<file path="src/rtl/accumulator_unit.sv">
`default_nettype none
// ============================================================================
// Module      : accumulator_unit
// Description : Operand and result register stage around an external 8-bit
//               ripple-carry adder. Holds the A (accumulator) and B operand
//               registers, drives the adder inputs, and writes the sum and
//               the C/Z/V flags back. Each ADD/SUB runs through a
//               three-state FSM (IDLE -> EXEC -> WRITE) under a valid/ready
//               handshake. Carry-chained ADC/SBC is supported for multi-byte
//               arithmetic.
// Ports       :
//   clk_i, rst_ni            clock (rising edge), async active-low reset
//   bus_in_i, a_load_i,
//   b_load_i                 operand bus and A/B load strobes (IDLE only)
//   op_valid_i, op_ready_o   operation handshake
//   op_sub_i, op_carry_i     operation select, sampled at handshake
//   adder_x_o, adder_y_o,
//   adder_cin_o              to the adder
//   adder_s_i, adder_cout_i  from the adder
//   acc_out_o                current A register
//   flag_c_o/z_o/v_o         carry, zero, signed overflow
//   done_o                   one-cycle pulse while the result is written
// Revision    : 1.0 - initial release
// ============================================================================
module accumulator_unit (
  input  logic       clk_i,
  input  logic       rst_ni,
  input  logic [7:0] bus_in_i,
  input  logic       a_load_i,
  input  logic       b_load_i,
  input  logic       op_valid_i,
  output logic       op_ready_o,
  input  logic       op_sub_i,
  input  logic       op_carry_i,
  output logic [7:0] adder_x_o,
  output logic [7:0] adder_y_o,
  output logic       adder_cin_o,
  input  logic [7:0] adder_s_i,
  input  logic       adder_cout_i,
  output logic [7:0] acc_out_o,
  output logic       flag_c_o,
  output logic       flag_z_o,
  output logic       flag_v_o,
  output logic       done_o
);

  localparam logic [1:0] S_IDLE  = 2'd0;
  localparam logic [1:0] S_EXEC  = 2'd1;
  localparam logic [1:0] S_WRITE = 2'd2;

  logic [1:0] state_q, state_d;
  logic [7:0] a_q, a_d;
  logic [7:0] b_q, b_d;
  logic [7:0] res_q, res_d;
  logic       sub_q, sub_d;
  logic       carry_q, carry_d;
  logic       c_q, c_d;
  logic       v_q, v_d;
  logic       fc_q, fc_d;
  logic       fz_q, fz_d;
  logic       fv_q, fv_d;

  logic       handshake;

  assign handshake = op_valid_i && (state_q == S_IDLE);

  // State register and all datapath registers
  always_ff @(posedge clk_i or negedge rst_ni) begin
    if (!rst_ni) begin
      state_q <= S_IDLE;
      a_q     <= 8'h00;
      b_q     <= 8'h00;
      res_q   <= 8'h00;
      sub_q   <= 1'b0;
      carry_q <= 1'b0;
      c_q     <= 1'b0;
      v_q     <= 1'b0;
      fc_q    <= 1'b0;
      fz_q    <= 1'b0;
      fv_q    <= 1'b0;
    end else begin
      state_q <= state_d;
      a_q     <= a_d;
      b_q     <= b_d;
      res_q   <= res_d;
      sub_q   <= sub_d;
      carry_q <= carry_d;
      c_q     <= c_d;
      v_q     <= v_d;
      fc_q    <= fc_d;
      fz_q    <= fz_d;
      fv_q    <= fv_d;
    end
  end

  // Next-state logic
  always_comb begin
    state_d = state_q;
    unique case (state_q)
      S_IDLE:  if (handshake) state_d = S_EXEC;
      S_EXEC:  state_d = S_WRITE;
      S_WRITE: state_d = S_IDLE;
      default: state_d = S_IDLE;
    endcase
  end

  // Datapath next-state
  always_comb begin
    a_d     = a_q;
    b_d     = b_q;
    res_d   = res_q;
    sub_d   = sub_q;
    carry_d = carry_q;
    c_d     = c_q;
    v_d     = v_q;
    fc_d    = fc_q;
    fz_d    = fz_q;
    fv_d    = fv_q;
    unique case (state_q)
      S_IDLE: begin
        // An accepted operation takes priority; loads in that cycle are
        // dropped so the operation sees the existing A/B.
        if (handshake) begin
          sub_d   = op_sub_i;
          carry_d = op_carry_i;
        end else begin
          if (a_load_i) a_d = bus_in_i;
          if (b_load_i) b_d = bus_in_i;
        end
      end
      S_EXEC: begin
        res_d = adder_s_i;
        c_d   = adder_cout_i;
        // Overflow: operands share a sign and the sum's sign differs.
        v_d   = (adder_x_o[7] == adder_y_o[7]) && (adder_s_i[7] != adder_x_o[7]);
      end
      S_WRITE: begin
        a_d  = res_q;
        fc_d = c_q;
        fv_d = v_q;
        // Chained ops keep Z only if every byte so far was zero.
        fz_d = carry_q ? ((res_q == 8'h00) && fz_q) : (res_q == 8'h00);
      end
      default: ;
    endcase
  end

  // Outputs
  always_comb begin
    op_ready_o  = (state_q == S_IDLE);
    done_o      = (state_q == S_WRITE);
    adder_x_o   = a_q;
    adder_y_o   = sub_q ? ~b_q : b_q;
    adder_cin_o = carry_q ? fc_q : sub_q;
    acc_out_o   = a_q;
    flag_c_o    = fc_q;
    flag_z_o    = fz_q;
    flag_v_o    = fv_q;
  end

endmodule
`default_nettype wire

</file>
<file path="config.mk">
export PLATFORM = asap7
export DESIGN_NAME = accumulator_unit
export DESIGN_NICKNAME = d
export VERILOG_FILES = /design/src/rtl/accumulator_unit.sv
export SDC_FILE = /design/constraint.sdc
export NUM_CORES = 1
export LEC_CHECK = 0
export BUFFER_PORTS_ARGS = -buffer_cell BUFx2_ASAP7_75t_R
export CORE_ASPECT_RATIO = 1.75
export CORE_MARGIN = 1
export CORE_UTILIZATION = 52
export CORNER = WC
export DETAILED_ROUTE_END_ITERATION = 10
export PLACE_DENSITY = 0.86
export SLEW_MARGIN = 15
export SYNTH_ARGS = -nofsm -noshare
export SYNTH_HDL_FRONTEND = slang
export SYNTH_SLANG_ARGS = --single-unit
</file>
<file path="constraint.sdc">
# times in ps, capacitances in fF
create_clock -name clk_i -period 400 [get_ports clk_i]
set_input_delay 20 -clock clk_i [delete_from_list [all_inputs] [get_ports clk_i]]
set_output_delay 20 -clock clk_i [all_outputs]
set_load 2 [all_outputs]
</file>
<file path="asap7_excerpts/config.mk">
# Some lines of asap7/config.mk
# The design's config.mk overrides what is set with ?=.
export DONT_USE_CELLS          = *x1p*_ASAP7* *xp*_ASAP7*
export DONT_USE_CELLS          += SDF* ICG*
export IO_PLACER_H             ?= M4
export IO_PLACER_V             ?= M5
export PLACE_DENSITY ?= 0.60
export MIN_ROUTING_LAYER       ?= M2
export MIN_CLK_ROUTING_LAYER   ?= M4
export MAX_ROUTING_LAYER       ?= M7
</file>
<file path="asap7_excerpts/tech.lef">
# Some lines of asap7/lef/asap7_tech_1x_201209.lef
LAYER M1
  TYPE ROUTING ;
  DIRECTION VERTICAL ;
  PITCH 0.036 ;
  WIDTH 0.018 ;
END M1
LAYER M2
  TYPE ROUTING ;
  DIRECTION HORIZONTAL ;
  WIDTH 0.018 ;
  PITCH 0.045 0.036 ;
END M2
LAYER M3
  TYPE ROUTING ;
  DIRECTION VERTICAL ;
  PITCH 0.036 ;
  WIDTH 0.018 ;
END M3
LAYER M4
  TYPE ROUTING ;
  DIRECTION HORIZONTAL ;
  PITCH 0.048 ;
  WIDTH 0.024 ;
END M4
LAYER M5
  TYPE ROUTING ;
  DIRECTION VERTICAL ;
  PITCH 0.048 ;
  WIDTH 0.024 ;
END M5
LAYER M6
  TYPE ROUTING ;
  DIRECTION HORIZONTAL ;
  PITCH 0.064 ;
  WIDTH 0.032 ;
END M6
LAYER M7
  TYPE ROUTING ;
  DIRECTION VERTICAL ;
  PITCH 0.064 ;
  WIDTH 0.032 ;
  TYPE ROUTING ;
  DIRECTION VERTICAL ;
END M7
# Some lines of asap7/lef/asap7sc7p5t_28_R_1x_220121a.lef
SITE asap7sc7p5t
  CLASS CORE ;
  SIZE 0.054 BY 0.270 ;
END asap7sc7p5t
</file>
<file path="asap7_excerpts/setRC.tcl">
# Some lines of asap7/setRC.tcl
# kohm/um and fF/um, for estimates until the routed wires are extracted.
set_layer_rc -layer M2 -resistance 4.62311E-02 -capacitance 1.84542E-01
set_layer_rc -layer M3 -resistance 3.63251E-02 -capacitance 1.53955E-01
set_layer_rc -layer M4 -resistance 2.03083E-02 -capacitance 1.89434E-01
set_layer_rc -layer M5 -resistance 1.93005E-02 -capacitance 1.71593E-01
set_layer_rc -layer M6 -resistance 1.18619E-02 -capacitance 1.76146E-01
set_layer_rc -layer M7 -resistance 1.25311E-02 -capacitance 1.47030E-01
set_wire_rc -signal -resistance 3.23151E-02 -capacitance 1.73323E-01
set_wire_rc -clock -resistance 5.13971E-02 -capacitance 1.44549E-01
</file>
<file path="asap7_excerpts/cells.lib">
/* An excerpt, not the whole library; the values are those that the flow read. Cells: for some kinds
   of gate, the type with the most total area after synthesis of the first run. Some cells of the
   worst setup path after synthesis of the first run are included. Delay tables are given for some
   arcs of that path. Of an arc's conditions, only those that set its delay on the path are kept.
   Further tables are examples, with their first few index points only. Units and nominal
   conditions, the same in each file, are given once. Everything else is left out. */
/* asap7/lib/NLDM/asap7sc7p5t_AO_RVT_SS_nldm_211120.lib.gz */
library (asap7sc7p5t_AO_RVT_SS_nldm_211120) {
  delay_model : table_lookup;
  capacitive_load_unit (1,ff);
  leakage_power_unit : "1pW";
  time_unit : "1ps";
  voltage_unit : "1V";
  input_threshold_pct_fall : 50;
  input_threshold_pct_rise : 50;
  nom_temperature : 100;
  nom_voltage : 0.63;
  output_threshold_pct_fall : 50;
  output_threshold_pct_rise : 50;
  slew_lower_threshold_pct_fall : 10;
  slew_lower_threshold_pct_rise : 10;
  slew_upper_threshold_pct_fall : 90;
  slew_upper_threshold_pct_rise : 90;
  operating_conditions (PVT_0P63V_100C) {
    process : 1;
    temperature : 100;
    voltage : 0.63;
  }
  power_lut_template (power_template_7x7_x1) {
    variable_1 : input_transition_time;
    variable_2 : total_output_net_capacitance;
  }
  cell (AO21x1_ASAP7_75t_R) {
    area : 0.08748;
    leakage_power () {
      value : 1595.57;
    }
    pin (Y) {
      direction : output;
      function : "(A1 * A2) + (B)";
      max_capacitance : 46.08;
      internal_power () {
        related_pin : "B";
        when : "(!A1 * !A2)";
        rise_power (power_template_7x7_x1) {
          index_1 ("5, 10");
          index_2 ("0.72, 1.44");
          values ( \
            "0.0825674, 0.085276", \
            "0.0801757, 0.0829891" \
          );
        }
      }
    }
    pin (A1) {
      direction : input;
      capacitance : 0.514506;
    }
    pin (A2) {
      direction : input;
      capacitance : 0.528252;
    }
    pin (B) {
      direction : input;
      capacitance : 0.529141;
    }
  }
}
/* asap7/lib/NLDM/asap7sc7p5t_INVBUF_RVT_SS_nldm_220122.lib.gz */
library (asap7sc7p5t_INVBUF_RVT_SS_nldm_211120) {
  lu_table_template (delay_template_7x7_x1) {
    variable_1 : input_net_transition;
    variable_2 : total_output_net_capacitance;
  }
  cell (BUFx12f_ASAP7_75t_R) {
    area : 0.26244;
    pin (Y) {
      direction : output;
      function : "A";
      max_capacitance : 368.64;
      timing () {
        related_pin : "A";
        timing_sense : positive_unate;
        timing_type : combinational;
        cell_fall (delay_template_7x7_x1) {
          index_1 ("5, 10, 20, 40, 80, 160, 320");
          index_2 ("5.76, 11.52, 23.04, 46.08, 92.16, 184.32, 368.64");
          values ( \
            "23.6918, 27.183, 32.9669, 43.2012, 62.624, 100.929, 177.244", \
            "25.4986, 28.969, 34.8363, 45.0602, 64.4995, 102.77, 179.099", \
            "29.0593, 32.5401, 38.3437, 48.5893, 68.0338, 106.332, 182.655", \
            "35.9052, 39.4659, 45.3064, 55.5714, 74.96, 113.255, 189.539", \
            "45.8674, 49.6192, 55.7432, 66.1975, 85.6424, 123.823, 200.111", \
            "59.0847, 63.2252, 69.7302, 80.5908, 100.303, 138.447, 214.637", \
            "76.0352, 80.6907, 87.8992, 99.342, 119.361, 157.613, 233.772" \
          );
        }
      }
    }
    pin (A) {
      direction : input;
      capacitance : 2.17579;
    }
  }
}
/* asap7/lib/NLDM/asap7sc7p5t_SEQ_RVT_SS_nldm_220123.lib */
library (asap7sc7p5t_SEQ_RVT_SS_nldm_220123) {
  power_lut_template (passive_power_template_7x1) {
    variable_1 : input_transition_time;
  }
  cell (DFFASRHQNx1_ASAP7_75t_R) {
    area : 0.37908;
    leakage_power () {
      value : 4004.39;
    }
    pin (QN) {
      direction : output;
      function : "IQN";
      max_capacitance : 46.08;
    }
    pin (CLK) {
      direction : input;
      capacitance : 0.433982;
      internal_power () {
        when : "(!D * !RESETN * !SETN * !QN)";
        rise_power (passive_power_template_7x1) {
          index_1 ("5, 10");
          values ( \
            "0.212268, 0.210696" \
          );
        }
      }
    }
    pin (D) {
      direction : input;
      capacitance : 0.527811;
    }
    pin (RESETN) {
      direction : input;
      capacitance : 0.704025;
    }
    pin (SETN) {
      direction : input;
      capacitance : 1.02641;
    }
    ff (IQN,IQNN) {
      clear : "!SETN";
      clocked_on : "CLK";
      next_state : "!D";
      preset : "!RESETN";
    }
  }
}
/* asap7/lib/NLDM/asap7sc7p5t_SIMPLE_RVT_SS_nldm_211120.lib.gz */
library (asap7sc7p5t_SIMPLE_RVT_SS_nldm_211120) {
  lu_table_template (delay_template_7x7_x1) {
    variable_1 : input_net_transition;
    variable_2 : total_output_net_capacitance;
  }
  cell (AND3x1_ASAP7_75t_R) {
    area : 0.08748;
    leakage_power () {
      value : 1507.8;
    }
    pin (Y) {
      direction : output;
      function : "(A * B * C)";
      max_capacitance : 46.08;
    }
    pin (A) {
      direction : input;
      capacitance : 0.548668;
    }
    pin (B) {
      direction : input;
      capacitance : 0.511133;
    }
    pin (C) {
      direction : input;
      capacitance : 0.510343;
    }
  }
  cell (XOR2x2_ASAP7_75t_R) {
    area : 0.16038;
    pin (Y) {
      direction : output;
      function : "(A * !B) + (!A * B)";
      max_capacitance : 92.16;
      timing () {
        related_pin : "A";
        timing_sense : negative_unate;
        timing_type : combinational;
        when : "B";
        cell_rise (delay_template_7x7_x1) {
          index_1 ("5, 10, 20, 40, 80, 160, 320");
          index_2 ("1.44, 2.88, 5.76, 11.52, 23.04, 46.08, 92.16");
          values ( \
            "47.5605, 53.5612, 63.8942, 82.9844, 120.149, 194.052, 341.592", \
            "49.1874, 55.1275, 65.463, 84.6079, 121.832, 195.676, 343.227", \
            "52.5122, 58.5064, 68.843, 87.9281, 125.101, 199.002, 346.553", \
            "58.6494, 64.6361, 74.9699, 94.0631, 131.24, 205.132, 352.692", \
            "67.591, 73.5733, 83.9488, 103.033, 140.192, 214.093, 361.64", \
            "80.065, 86.0556, 96.3892, 115.474, 152.555, 226.491, 374.028", \
            "97.1441, 103.199, 113.57, 132.699, 169.881, 243.663, 391.264" \
          );
        }
      }
    }
    pin (A) {
      direction : input;
      capacitance : 0.847255;
    }
    pin (B) {
      direction : input;
      capacitance : 0.901156;
    }
  }
}
</file>
Use of the excerpt's cells after synthesis of the first run

Instances and area:

| library cell                  | count | area of all instances (um^2) |
|---|---|---|
| DFFASRHQNx1                   | 33    | 12.510 |
| AO21x1                        | 37    | 3.237 |
| AND3x1                        | 18    | 1.575 |
| XOR2x2                        | 8     | 1.283 |
| BUFx12f                       | 2     | 0.525 |
| types not in the excerpt (16) | 76    | 6.051 |
| all cells                     | 174   | 25.180 |

Cell delays on the worst setup path before layout of the first run

OpenSTA, ideal clock, no wires.

Path kind: register to register
Clock arrival at the launching flip-flop: 0.0 ps

Arc by arc:

| library cell | timing arc | edges        | slew at the input (ps) | fanout | output load (fF) | cell delay (ps) | arrival at the output (ps) |
|---|---|---|---|---|---|---|---|
| DFFASRHQNx1  | CLK -> QN  | rise -> fall | 0.0                    | 1      | 2.17             | 95.1            | 95.1 |
| BUFx12f      | A -> Y     | fall -> fall | 52.6                   | 10     | 8.96             | 41.1            | 136.2 |
| XOR2x2       | A -> Y     | fall -> rise | 17.0                   | 3      | 3.37             | 59.3            | 195.4 |
| NAND2x1      | A -> Y     | rise -> fall | 33.3                   | 1      | 0.36             | 15.2            | 210.6 |
| OA211x2      | B -> Y     | fall -> fall | 13.1                   | 1      | 1.06             | 53.7            | 264.3 |
| AOI21x1      | B -> Y     | fall -> rise | 22.6                   | 1      | 0.53             | 18.8            | 283.1 |

Arrival: 283.1 ps
Data required time: 362.0 ps
Setup slack: 78.9 ps

==> results of run 1 <==
worst max-delay path: stages (launching register included):
cell and delay [ps]:
DFFASRHQNx1_ASAP7_75t_R 102, BUFx2_ASAP7_75t_R 57, NAND2x2_ASAP7_75t_R 46, INVx2_ASAP7_75t_R 35
BUFx2_ASAP7_75t_R 42
cell usage after synthesis (all sizes together), types with 2 or more instances:
library cell  count  area (sq um)
AO21             37          3.24
DFFASRHQN        33          12.5
INV              24          1.08
AND3             18          1.57
BUF              16          1.68
NOR2             12          1.05
OA21             12          1.22
XOR2              8          1.28
NAND2             7         0.729
AND2              2         0.321
worst paths after layout:
check	startpoint	to	slack (ps)	cells after the start
worst max-delay path	state_q[0]	done_o	20	4
worst min-delay path	bus_in_i[7]	b_q[7]	4	3
worst max register to register	state_q[1]	res_q[6]	35	5
worst min register to register	v_q	v_q	90	1
max in group asynchronous	rst_ni	flag_c_o	272	4
min in group asynchronous	rst_ni	v_q	18	3
final cells by class:
type,count,share of cell area
multi-input cells,100,0.288
flip-flops and latches,33,0.365
inverters,24,0.0315
clock buffers,8,0.0170
tie cells,33,0.0421
repair buffers,94,0.200
well taps,66,0.0561
state kept, by name, summed over array words and instances, names as in the netlist:
signal,cells
state_q,2
flag_z_o,1
v_q,1
res_q,8
flag_c_o,1
carry_q,1
b_q,8
acc_out_o,8
sub_q,1
c_q,1
flag_v_o,1
cells by family (layout without fill, tap and decap cells):
group,count (synthesis),after routing,share of synthesized area
xor+xnor,8,8,0.0510
flops,33,33,0.497
buf+inv,40,126,0.109
simple gates,41,41,0.155
compound gates,51,51,0.186
other cells,1,33,0.00174
per-layer routing:
| metal | vias up | wire length [um] | share of wire | track usage |
|---|---|---|---|---|
| M7 | - | 0 | 0 | 0 |
| M6 | 0 | 0 | 0 | 0 |
| M5 | 0 | 28 | 0.058 | 0.0417 |
| M4 | 32 | 55 | 0.11 | 0.0285 |
| M3 | 138 | 269 | 0.56 | 0.177 |
| M2 | 963 | 130 | 0.27 | 0.124 |
| M1 | 756 | - | - | - |
power groups by stage:
stage | clock (W) | sequential [W] | combinational [W]
3_3_place_gp | 0 | 0.000120 | 0.000142
4_1_cts | 0.0000388 | 0.000119 | 0.000148
2_1_floorplan | 0 | 0.000119 | 0.000111
6_report | 0.0000385 | 0.000118 | 0.000148
3_5_place_dp | 0 | 0.000121 | 0.000144
5_1_grt | 0.0000410 | 0.000120 | 0.000156
repair_timing:
| item | in CTS | in global routing |
|---|---|---|
| hold buffers | 27 | 6 |
| gates resized for setup | 0 | 0 |
| endpoints found under the setup margin | 1 | 1 |
| hold endpoints to repair | 53 | 6 |
| setup buffers | 1 | 1 |
stage by stage:
| step | area [sq um] | total power [W] | setup slack (ps) |
|---|---|---|---|
| floorplan | 26.6 | 0.000230 | 78.9 |
| global placement | 31.1 | 0.000262 | 60.7 |
| detailed placement | 31.1 | 0.000265 | 51.0 |
| CTS | 33.8 | 0.000305 | 17.6 |
| global route | 34.3 | 0.000316 | 2.84 |
| finish | 34.3 | 0.000305 | 19.9 |
==> report_table.html, run 1 <==
<table>
<tr><th>Metric</th><th>Value</th></tr>
<tr><th colspan="2">Status</th></tr>
<tr><td>Status</td><td>completed</td></tr>
<tr><th colspan="2">Timing</th></tr>
<tr><td>Fin Hold WS</td><td>3.60 ps</td></tr>
<tr><td>Final clock skew</td><td>about 8.6 ps</td></tr>
<tr><td>Final worst path period need</td><td>380 ps</td></tr>
<tr><td>RSZ-0062 raised after global routing</td><td>no</td></tr>
<tr><td>Final setup violation count</td><td>0</td></tr>
<tr><td>Measured slew at the worst slew-check pin</td><td>about 200 ps</td></tr>
<tr><td>Max-slew violations</td><td>0</td></tr>
<tr><td>Final count of hold timing violations</td><td>0</td></tr>
<tr><td>Fraction of the cycle the final worst path needs</td><td>0.950</td></tr>
<tr><td>Setup TNS</td><td>0 ps</td></tr>
<tr><td>Remaining max-slew budget at the tightest pin</td><td>0.366</td></tr>
<tr><td>Fmax</td><td>2630 MHz</td></tr>
<tr><th colspan="2">Clocking</th></tr>
<tr><td>CTS HTree Levels</td><td>2</td></tr>
<tr><td>Number of buffers added by the clock tree synthesis step</td><td>5</td></tr>
<tr><td>Number of buffers between clock root and the deepest sink</td><td>2</td></tr>
<tr><td>TritonCTS clock tree</td><td>built</td></tr>
<tr><td>Insertion delay of the later-clocked pin in the worst-skew pair</td><td>76 ps</td></tr>
<tr><td>Cell chosen for the clock root</td><td>BUFx2_ASAP7_75t_R</td></tr>
<tr><td>Number of clock sinks</td><td>33</td></tr>
<tr><td>Reg clk slew, reported paths</td><td>46 ps</td></tr>
<tr><th colspan="2">Final layout</th></tr>
<tr><td>Register cell area after layout</td><td>approximately 13 sq um</td></tr>
<tr><td>Total inserted antenna cells</td><td>0</td></tr>
<tr><td>Most common cell after layout, fill and taps aside</td><td>BUFx2_ASAP7_75t_R</td></tr>
<tr><td>Post-layout util</td><td>0.742</td></tr>
<tr><td>Multi-input combinational cell area</td><td>9.87 sq um</td></tr>
<tr><td>Area growth from synthesis to final layout</td><td>36.1%</td></tr>
<tr><td>Share of post-route cells with drive strength above 1</td><td>0.442</td></tr>
<tr><td>Most frequent cells in the layout</td><td>BUFx2_ASAP7_75t_R (101), AO21x1_ASAP7_75t_R (37), DFFASRHQNx1_ASAP7_75t_R (33), TIEHIx1_ASAP7_75t_R (33), INVx1_ASAP7_75t_R (22)</td></tr>
<tr><td>Finished Layout Cells</td><td>358</td></tr>
<tr><td>Fillers</td><td>224</td></tr>
<tr><td>Net count of the finished layout</td><td>315</td></tr>
<tr><th colspan="2">Worst hold path</th></tr>
<tr><td>Worst hold-check path type</td><td>input port to flip-flop</td></tr>
<tr><th colspan="2">Critical path</th></tr>
<tr><td>Crit Path Class</td><td>flip-flop to output pin</td></tr>
<tr><td>Top fanout value on the critical path</td><td>10</td></tr>
<tr><td>Required time worst endpoint</td><td>380 ps</td></tr>
<tr><td>Capturing element type of the critical path</td><td>output pin</td></tr>
<tr><td>Startpoint types</td><td>flip-flop</td></tr>
<tr><td>Signal arrival time at the worst endpoint</td><td>roughly 360 ps</td></tr>
<tr><th colspan="2">Floorplan</th></tr>
<tr><td>Horiz. Die Dim</td><td>slightly above 7 um</td></tr>
<tr><td>Area inside the core boundary</td><td>46.2 sq um</td></tr>
<tr><td>Starting density of the core</td><td>0.545</td></tr>
<tr><td>Site Rows</td><td>33</td></tr>
<tr><td>Boundary pin count</td><td>54</td></tr>
<tr><td>Die area</td><td>just over 80 sq um</td></tr>
<tr><td>Die height</td><td>approximately 11 um</td></tr>
<tr><th colspan="2">Power</th></tr>
<tr><td>Peak ir drop on the vdd network</td><td>4510 uV</td></tr>
<tr><td>Clock power frac</td><td>0.126</td></tr>
<tr><td>Power density over the cells</td><td>8900 nW/um^2</td></tr>
<tr><td>Int Power</td><td>0.000197 W</td></tr>
<tr><td>Cell leakage power</td><td>301 nW</td></tr>
<tr><td>Reg power frac</td><td>0.388</td></tr>
<tr><td>Switching power as a share of total power</td><td>0.352</td></tr>
<tr><td>Combinational fraction of design power</td><td>0.486</td></tr>
<tr><td>Net switching power of the design</td><td>roughly 0.00011 W</td></tr>
<tr><th colspan="2">Place</th></tr>
<tr><td>Inst Count DP</td><td>315</td></tr>
<tr><td># port buffers</td><td>53</td></tr>
<tr><td>Final Wtd Congestion</td><td>0.498</td></tr>
<tr><td>Detailed-placement wirelength estimate</td><td>between 300 and 400 um</td></tr>
<tr><th colspan="2">Yosys</th></tr>
<tr><td>Post-synthesis average cell area</td><td>between 0.1 and 0.15 sq um</td></tr>
<tr><td>Synthesis warning total</td><td>1</td></tr>
<tr><td>Number of distinct standard cells referenced by the synthesized netlist</td><td>21</td></tr>
<tr><td>Leading register cell type out of synthesis</td><td>DFFASRHQNx1_ASAP7_75t_R</td></tr>
<tr><td>Register bit count reported by yosys</td><td>33</td></tr>
<tr><td>Async S/R FF share, synth</td><td>1.00</td></tr>
<tr><td>Post-synthesis cell area</td><td>25.2 sq um</td></tr>
<tr><td>Post-synthesis sequential area ratio</td><td>0.497</td></tr>
<tr><td>Cell count after synthesis</td><td>between 150 and 200</td></tr>
<tr><th colspan="2">Drt</th></tr>
<tr><td>Remaining DRCs</td><td>0</td></tr>
<tr><td>Detail-routed net length per standard cell</td><td>1.35 um</td></tr>
<tr><td>Remaining antenna violation count after routing</td><td>0</td></tr>
<tr><td>Total wire length</td><td>between 400 and 500 um</td></tr>
<tr><td>Routed via count</td><td>1889</td></tr>
<tr><td>Starting DRT DRC Count</td><td>63</td></tr>
<tr><td>Routed vias/inst</td><td>about 5.3</td></tr>
<tr><td>First-pass iteration count of the detailed router</td><td>4</td></tr>
<tr><th colspan="2">Job</th></tr>
<tr><td>Count of maximum capacitance violations</td><td>0</td></tr>
<tr><th colspan="2">Global routing</th></tr>
<tr><td>Total global-route track usage</td><td>0.0770</td></tr>
<tr><td>Via count of the first global-routing pass</td><td>1856</td></tr>
<tr><td>First-pass GRT wire length</td><td>778 um</td></tr>
<tr><td>Maximum number of pins on one net before global-route repair</td><td>34</td></tr>
<tr><td>Overflow left after global routing</td><td>0</td></tr>
</table>
No activity file was read; power rests on OpenSTA's default activity.
==> run 2, diff against run 1 <==
- CORE_ASPECT_RATIO: 1.75 -> not set
- PLACE_DENSITY: 0.86 -> not set
- PLACE_DENSITY_LB_ADDON: not set -> 0.25
==> report_table.html, run 2 (synthesis gave the netlist of run 1 again) <==
<table>
<tr><th>Metric</th><th>Value</th></tr>
<tr><th colspan="2">Status</th></tr>
<tr><td>Status</td><td>completed (unchanged)</td></tr>
<tr><th colspan="2">Power</th></tr>
<tr><td>Clock power frac</td><td>0.126 (about the same)</td></tr>
<tr><td>Switching power as a share of total power</td><td>0.351 (was 0.352)</td></tr>
<tr><td>Reg power frac</td><td>0.388 (about the same)</td></tr>
<tr><td>Combinational fraction of design power</td><td>0.487 (was 0.486)</td></tr>
<tr><td>Power density over the cells</td><td>9020 nW/um^2 (was 8900 nW/um^2)</td></tr>
<tr><td>Int Power</td><td>0.000198 W (was 0.000197 W)</td></tr>
<tr><td>Cell leakage power</td><td>302 nW (was 301 nW)</td></tr>
<tr><td>Net switching power of the design</td><td>0.000107 W (about the same)</td></tr>
<tr><td>Peak ir drop on the vdd network</td><td>1820 uV (was 4510 uV)</td></tr>
<tr><th colspan="2">Final layout</th></tr>
<tr><td>Net count of the finished layout</td><td>315 (unchanged)</td></tr>
<tr><td>Share of post-route cells with drive strength above 1</td><td>0.442 (unchanged)</td></tr>
<tr><td>Most common cell after layout, fill and taps aside</td><td>BUFx2_ASAP7_75t_R (unchanged)</td></tr>
<tr><td>Total inserted antenna cells</td><td>0 (unchanged)</td></tr>
<tr><td>Post-layout util</td><td>0.725 (was 0.742)</td></tr>
<tr><td>Area growth from synthesis to final layout</td><td>34.3% (was 36.1%)</td></tr>
<tr><td>Most frequent cells in the layout</td><td>BUFx2_ASAP7_75t_R (100), AO21x1_ASAP7_75t_R (37), DFFASRHQNx1_ASAP7_75t_R (33), TIEHIx1_ASAP7_75t_R (33), INVx1_ASAP7_75t_R (22) (was BUFx2_ASAP7_75t_R (101), AO21x1_ASAP7_75t_R (37), DFFASRHQNx1_ASAP7_75t_R (33), TIEHIx1_ASAP7_75t_R (33), INVx1_ASAP7_75t_R (22))</td></tr>
<tr><th colspan="2">Critical path</th></tr>
<tr><td>Slowest-stage cell, CP</td><td>DFFASRHQNx1_ASAP7_75t_R (unchanged)</td></tr>
<tr><td>Flop-to-flop setup slack</td><td>56 ps (was 35 ps)</td></tr>
<tr><td>Startpoint types</td><td>flip-flop (unchanged)</td></tr>
<tr><td>Delay of the slowest cell on the worst path</td><td>115 ps (was 102 ps)</td></tr>
<tr><td>Critical path cell sequence</td><td>INVx2 &gt; BUFx2 &gt; NAND2x2 &gt; INVx2 &gt; BUFx2 (was BUFx2 &gt; NAND2x2 &gt; INVx2 &gt; BUFx2)</td></tr>
<tr><td>Critical path origin</td><td>state_q[1] (was state_q[0])</td></tr>
<tr><td>Signal arrival time at the worst endpoint</td><td>357 ps (was 360 ps)</td></tr>
<tr><td>Required time worst endpoint</td><td>380 ps (about the same)</td></tr>
<tr><td>Top fanout value on the critical path</td><td>9 (was 10)</td></tr>
<tr><td>Crit Path Class</td><td>flip-flop to output pin (unchanged)</td></tr>
<tr><td>Capturing element type of the critical path</td><td>output pin (unchanged)</td></tr>
<tr><td>RR Startpoint</td><td>state_q[1] (unchanged)</td></tr>
<tr><th colspan="2">Drt</th></tr>
<tr><td>Remaining antenna violation count after routing</td><td>0 (unchanged)</td></tr>
<tr><td>Remaining DRCs</td><td>0 (unchanged)</td></tr>
<tr><td>Detail-routed net length per standard cell</td><td>1.41 um (was 1.35 um)</td></tr>
<tr><td>Total wire length</td><td>482 um (was 483 um)</td></tr>
<tr><td>Routed vias/inst</td><td>5.58 (was 5.28)</td></tr>
<tr><td>Starting DRT DRC Count</td><td>39 (was 63)</td></tr>
<tr><td>First-pass iteration count of the detailed router</td><td>4 (unchanged)</td></tr>
<tr><td>Routed via count</td><td>1907 (was 1889)</td></tr>
<tr><td>Wire length on M4</td><td>59 um (was 55 um)</td></tr>
<tr><td>M2 WL</td><td>163 um (was 130 um)</td></tr>
<tr><td>Detailed-routed wire length on M3</td><td>228 um (was 269 um)</td></tr>
<tr><th colspan="2">Timing</th></tr>
<tr><td>Final clock skew</td><td>6.68 ps (was 8.61 ps)</td></tr>
<tr><td>Final worst path period need</td><td>377 ps (was 380 ps)</td></tr>
<tr><td>Setup TNS</td><td>0 ps (unchanged)</td></tr>
<tr><td>Final count of hold timing violations</td><td>0 (unchanged)</td></tr>
<tr><td>Fraction of the cycle the final worst path needs</td><td>0.942 (was 0.950)</td></tr>
<tr><td>Fmax</td><td>2650 MHz (was 2630 MHz)</td></tr>
<tr><td>RSZ-0062 raised after global routing</td><td>no (unchanged)</td></tr>
<tr><td>Remaining max-slew budget at the tightest pin</td><td>0.334 (was 0.366)</td></tr>
<tr><td>Final setup violation count</td><td>0 (unchanged)</td></tr>
<tr><td>Measured slew at the worst slew-check pin</td><td>213 ps (was 203 ps)</td></tr>
<tr><td>Fin Hold WS</td><td>0.130 ps (was 3.60 ps)</td></tr>
<tr><td>Max-slew violations</td><td>0 (unchanged)</td></tr>
<tr><th colspan="2">Floorplan</th></tr>
<tr><td>Starting density of the core</td><td>0.540 (was 0.545)</td></tr>
<tr><td>Boundary pin count</td><td>54 (unchanged)</td></tr>
<tr><td>Die area</td><td>80.2 sq um (was 81.3 sq um)</td></tr>
<tr><td>Horiz. Die Dim</td><td>8.96 um (was 7.26 um)</td></tr>
<tr><td>Site Rows</td><td>25 (was 33)</td></tr>
<tr><td>Die height</td><td>8.96 um (was 11.2 um)</td></tr>
<tr><td>Area inside the core boundary</td><td>46.7 sq um (was 46.2 sq um)</td></tr>
<tr><th colspan="2">Place</th></tr>
<tr><td># port buffers</td><td>53 (unchanged)</td></tr>
<tr><td>Final Wtd Congestion</td><td>0.483 (was 0.498)</td></tr>
<tr><td>Detailed-placement wirelength estimate</td><td>361 um (was 381 um)</td></tr>
<tr><th colspan="2">Clocking</th></tr>
<tr><td>CTS HTree Levels</td><td>2 (unchanged)</td></tr>
<tr><td>Number of buffers between clock root and the deepest sink</td><td>2 (unchanged)</td></tr>
<tr><td>Number of buffers added by the clock tree synthesis step</td><td>5 (unchanged)</td></tr>
<tr><td>Reg clk slew, reported paths</td><td>42 ps (was 46 ps)</td></tr>
<tr><td>TritonCTS clock tree</td><td>built (unchanged)</td></tr>
<tr><td>Cell chosen for the clock root</td><td>BUFx2_ASAP7_75t_R (unchanged)</td></tr>
<tr><td>Number of clock sinks</td><td>33 (unchanged)</td></tr>
<tr><td>Insertion delay of the later-clocked pin in the worst-skew pair</td><td>75 ps (was 76 ps)</td></tr>
<tr><th colspan="2">Job</th></tr>
<tr><td>Count of maximum capacitance violations</td><td>0 (unchanged)</td></tr>
<tr><th colspan="2">Global routing</th></tr>
<tr><td>Maximum number of pins on one net before global-route repair</td><td>34 (unchanged)</td></tr>
<tr><td>Overflow left after global routing</td><td>0 (unchanged)</td></tr>
<tr><td>Total global-route track usage</td><td>0.0786 (was 0.0770)</td></tr>
<tr><td>First-pass GRT wire length</td><td>774 um (was 778 um)</td></tr>
<tr><td>Via count of the first global-routing pass</td><td>1768 (was 1856)</td></tr>
<tr><th colspan="2">Worst hold path</th></tr>
<tr><td>Worst hold-check path type</td><td>input port to async pin (was input port to flip-flop)</td></tr>
</table>
## run 2: power groups by stage
stage	clock (W)	combinational [W]	sequential (W)
3_3_place_gp	0	0.000142	0.000120
3_5_place_dp	0	0.000144	0.000121
2_1_floorplan	0	0.000111	0.000119
5_1_grt	0.0000411	0.000157	0.000120
6_report	0.0000384	0.000148	0.000118
4_1_cts	0.0000389	0.000149	0.000118
## run 2: worst max-delay path: cells and delay by family (launching register included)
family	cells	cell delay [ps]
buffers and inverters	4	139
flip-flops	1	115
AND/OR/NAND/NOR	1	28
## run 2: layout make-up
cell class	count	area, sq um
Sequential cell	33	12.5
Clock buffer	8	0.583
Tap cell	50	1.46
Tie cell	33	1.44
Multi-Input combinational cell	100	9.87
Inverter	24	1.08
Fill cell	261	12.8
Timing Repair Buffer	94	6.88
## run 2: what timing repair did
item,4_1_cts,5_1_grt
setup buffers,1,2
gates resized for setup,1,0
hold buffers,30,2
setup endpoints to repair,1,1
cloned,0,0
pin swaps,0,1
endpoints found under the hold margin,53,2
## run 2: worst paths after layout
path,endpoint,depth (start not counted)
setup / recovery,done_o,5
hold / removal,v_q,2
setup reg to reg,acc_out_o[5],6
hold reg to reg,v_q,1
max in group asynchronous,b_q[0],2
min in group clk_i,state_q[0],3
## run 2: routing by layer
| layer | track usage | up-vias | share of wire |
|---|---|---|---|
| M7 | 0 | - | 0 |
| M6 | 0 | 0 | 0 |
| M5 | 0.0396 | 0 | 0.064 |
| M4 | 0.0325 | 33 | 0.12 |
| M3 | 0.151 | 118 | 0.47 |
| M2 | 0.165 | 1000 | 0.34 |
| M1 | - | 756 | - |
## run 2: per-stage QoR
step	setup slack [ps]	instances	area [sq um]	power [W]
after floorplan	78.9	206	26.6	0.000230
after global placement	44.3	299	30.7	0.000263
after detailed placement	37.7	299	30.7	0.000265
after CTS	7.50	338	33.5	0.000306
after global routing	8.14	342	33.8	0.000317
final	23.0	342	33.8	0.000305
==> run 3, diff against run 2 <==
- CTS_BUF_LIST: not set -> BUFx8_ASAP7_75t_R BUFx16f_ASAP7_75t_R
- GPL_ROUTABILITY_DRIVEN: not set -> 0
==> report_table.html, run 3 (synthesis gave the netlist of run 1 again) <==
<table>
<tr><th>Metric</th><th>Value</th></tr>
<tr><th colspan="2">Drt</th></tr>
<tr><td>Routed vias/inst</td><td>5.57 (was 5.58)</td></tr>
<tr><td>Total wire length</td><td>443 um (was 482 um)</td></tr>
<tr><td>Starting DRT DRC Count</td><td>7 (was 39)</td></tr>
<tr><td>Detail-routed net length per standard cell</td><td>1.38 um (was 1.41 um)</td></tr>
<tr><td>Remaining antenna violation count after routing</td><td>0 (unchanged)</td></tr>
<tr><td>Remaining DRCs</td><td>0 (unchanged)</td></tr>
<tr><td>Routed via count</td><td>1781 (was 1907)</td></tr>
<tr><td>First-pass iteration count of the detailed router</td><td>2 (was 4)</td></tr>
<tr><th colspan="2">Floorplan</th></tr>
<tr><td>Die height</td><td>8.96 um (unchanged)</td></tr>
<tr><td>Die area</td><td>80.2 sq um (unchanged)</td></tr>
<tr><td>Horiz. Die Dim</td><td>8.96 um (unchanged)</td></tr>
<tr><td>Site Rows</td><td>25 (unchanged)</td></tr>
<tr><td>Area inside the core boundary</td><td>46.7 sq um (unchanged)</td></tr>
<tr><td>Boundary pin count</td><td>54 (unchanged)</td></tr>
<tr><td>Starting density of the core</td><td>0.540 (unchanged)</td></tr>
<tr><th colspan="2">Clocking</th></tr>
<tr><td>Cell chosen for the clock root</td><td>BUFx8_ASAP7_75t_R (was BUFx2_ASAP7_75t_R)</td></tr>
<tr><td>CTS HTree Levels</td><td>2 (unchanged)</td></tr>
<tr><td>Reg clk slew, reported paths</td><td>20 ps (was 42 ps)</td></tr>
<tr><td>Number of clock sinks</td><td>33 (unchanged)</td></tr>
<tr><td>TritonCTS clock tree</td><td>built (unchanged)</td></tr>
<tr><td>Insertion delay of the later-clocked pin in the worst-skew pair</td><td>65 ps (was 75 ps)</td></tr>
<tr><td>Number of buffers added by the clock tree synthesis step</td><td>5 (unchanged)</td></tr>
<tr><td>Post-CTS setup buffer count</td><td>0 (was 1)</td></tr>
<tr><td>Number of buffers between clock root and the deepest sink</td><td>2 (unchanged)</td></tr>
<tr><th colspan="2">Final layout</th></tr>
<tr><td>Most frequent cells in the layout</td><td>BUFx2_ASAP7_75t_R (70), AO21x1_ASAP7_75t_R (37), DFFASRHQNx1_ASAP7_75t_R (33), TIEHIx1_ASAP7_75t_R (33), INVx1_ASAP7_75t_R (25) (was BUFx2_ASAP7_75t_R (100), AO21x1_ASAP7_75t_R (37), DFFASRHQNx1_ASAP7_75t_R (33), TIEHIx1_ASAP7_75t_R (33), INVx1_ASAP7_75t_R (22))</td></tr>
<tr><td>Register cell area after layout</td><td>12.5 sq um (unchanged)</td></tr>
<tr><td>Post-layout util</td><td>0.700 (was 0.725)</td></tr>
<tr><td>Total inserted antenna cells</td><td>0 (unchanged)</td></tr>
<tr><td>Multi-input combinational cell area</td><td>9.87 sq um (unchanged)</td></tr>
<tr><td>Most common cell after layout, fill and taps aside</td><td>BUFx2_ASAP7_75t_R (unchanged)</td></tr>
<tr><td>Area growth from synthesis to final layout</td><td>29.6% (was 34.3%)</td></tr>
<tr><td>Fillers</td><td>259 (was 261)</td></tr>
<tr><td>Net count of the finished layout</td><td>293 (was 315)</td></tr>
<tr><td>Final instance area</td><td>32.6 sq um (was 33.8 sq um)</td></tr>
<tr><td>Share of post-route cells with drive strength above 1</td><td>0.385 (was 0.442)</td></tr>
<tr><th colspan="2">Power</th></tr>
<tr><td>Power density over the cells</td><td>9850 nW/um^2 (was 9020 nW/um^2)</td></tr>
<tr><td>Cell leakage power</td><td>291 nW (was 302 nW)</td></tr>
<tr><td>Overall Power</td><td>0.000321 W (was 0.000305 W)</td></tr>
<tr><td>Peak ir drop on the vdd network</td><td>2350 uV (was 1820 uV)</td></tr>
<tr><th colspan="2">Job</th></tr>
<tr><td>Count of maximum capacitance violations</td><td>0 (unchanged)</td></tr>
<tr><th colspan="2">Critical path</th></tr>
<tr><td>Top fanout value on the critical path</td><td>18 (was 9)</td></tr>
<tr><td>Critical path cell sequence</td><td>BUFx3 &gt; NAND2x2 &gt; INVx2 &gt; BUFx2 (was INVx2 &gt; BUFx2 &gt; NAND2x2 &gt; INVx2 &gt; BUFx2)</td></tr>
<tr><td>Top delay family on crit path</td><td>buffers and inverters (unchanged)</td></tr>
<tr><td>Capturing element type of the critical path</td><td>output pin (unchanged)</td></tr>
<tr><td>Number of buffer and inverter stages on the critical path</td><td>3 (was 4)</td></tr>
<tr><td>Startpoint types</td><td>flip-flop (unchanged)</td></tr>
<tr><td>Signal arrival time at the worst endpoint</td><td>361 ps (was 357 ps)</td></tr>
<tr><td>Crit Path Class</td><td>flip-flop to output pin (unchanged)</td></tr>
<tr><td>Slowest-stage cell, CP</td><td>DFFASRHQNx1_ASAP7_75t_R (unchanged)</td></tr>
<tr><td>Delay of the slowest cell on the worst path</td><td>108 ps (was 115 ps)</td></tr>
<tr><td>Required time worst endpoint</td><td>380 ps (about the same)</td></tr>
<tr><th colspan="2">Timing</th></tr>
<tr><td>Final clock skew</td><td>2.83 ps (was 6.68 ps)</td></tr>
<tr><td>Fmax</td><td>2620 MHz (was 2650 MHz)</td></tr>
<tr><td>RSZ-0062 raised after global routing</td><td>no (unchanged)</td></tr>
<tr><td>Max-slew violations</td><td>0 (unchanged)</td></tr>
<tr><td>Setup TNS</td><td>0 ps (unchanged)</td></tr>
<tr><td>Remaining max-slew budget at the tightest pin</td><td>0.339 (was 0.334)</td></tr>
<tr><td>Final count of hold timing violations</td><td>0 (unchanged)</td></tr>
<tr><td>Measured slew at the worst slew-check pin</td><td>211 ps (was 213 ps)</td></tr>
<tr><td>Final worst path period need</td><td>381 ps (was 377 ps)</td></tr>
<tr><td>Fraction of the cycle the final worst path needs</td><td>0.953 (was 0.942)</td></tr>
<tr><td>Final setup violation count</td><td>0 (unchanged)</td></tr>
<tr><th colspan="2">Status</th></tr>
<tr><td>Status</td><td>completed (unchanged)</td></tr>
<tr><th colspan="2">Place</th></tr>
<tr><td>Instance area after placement</td><td>30.7 sq um (unchanged)</td></tr>
<tr><td># port buffers</td><td>53 (unchanged)</td></tr>
<tr><td>Detailed-placement wirelength estimate</td><td>361 um (unchanged)</td></tr>
<tr><th colspan="2">Global routing</th></tr>
<tr><td>Maximum number of pins on one net before global-route repair</td><td>34 (unchanged)</td></tr>
<tr><td>First-pass GRT wire length</td><td>738 um (was 774 um)</td></tr>
<tr><td>Overflow left after global routing</td><td>0 (unchanged)</td></tr>
<tr><td>Via count of the first global-routing pass</td><td>1700 (was 1768)</td></tr>
<tr><td>Total global-route track usage</td><td>0.0741 (was 0.0786)</td></tr>
<tr><th colspan="2">Worst hold path</th></tr>
<tr><td>Worst hold-check path type</td><td>input port to flip-flop (was input port to async pin)</td></tr>
</table>
## run 3: what timing repair did
action / 4_1_cts / 5_1_grt
hold endpoints to repair: 18 / 0
hold buffers: 13 / 0
endpoints found under the setup margin: 1 / 0
resized for setup: 1 / 0
## run 3: final timing paths
path / depth (start not counted) / from / endpoint / slack, ps
setup / recovery: 4 / state_q[0] / done_o / 19
hold / removal: 3 / adder_s_i[5] / res_q[5] / 3
setup reg to reg: 6 / state_q[1] / flag_z_o / 58
hold reg to reg: 1 / v_q / v_q / 87
max in group asynchronous: 2 / rst_ni / b_q[0] / 338
min in group asynchronous: 2 / rst_ni / v_q / 18
## run 3: metrics by stage
| step | instances | setup WS, ps | hold WS [ps] |
|---|---|---|---|
| 2_1_floorplan | 206 | 78.9 | -8.25 |
| 3_3_place_gp | 299 | 44.3 | 56.3 |
| 3_5_place_dp | 299 | 37.7 | 56.9 |
| 4_1_cts | 320 | 17.0 | 3.35 |
| 5_1_grt | 320 | 5.94 | 1.95 |
| 6_report | 320 | 18.8 | 3.18 |
## run 3: report_power, final
part	switching [W]	internal, W
registers	0.0000141	0.000105
logic	0.0000686	0.0000755
clock network	0.0000239	0.0000342
total	0.000107	0.000215
## run 3: worst min-delay path, cell delays in order
cell and delay (ps):
BUFx2_ASAP7_75t_R 23, AND3x1_ASAP7_75t_R 22, AO21x1_ASAP7_75t_R 26
## run 3: final cells by class
| cell class | count | share of cell area |
|---|---|---|
| clock buffer | 5 | 0.0268 |
| tap | 50 | 0.0447 |
| inverter | 24 | 0.0331 |
| clock inverter | 3 | 0.00402 |
| sequential | 33 | 0.383 |
| multi-input combinational | 100 | 0.302 |
| tie | 33 | 0.0442 |
| timing repair buffer | 72 | 0.162 |
## run 3: metal layers
metal | vias up | wire length (um) | track usage
M6 | 0 | 0 | 0
M3 | 115 | 200 | 0.137
M4 | 33 | 59 | 0.0331
M2 | 921 | 153 | 0.160
M7 | - | 0 | 0
M1 | 712 | - | -
M5 | 0 | 29 | 0.0379
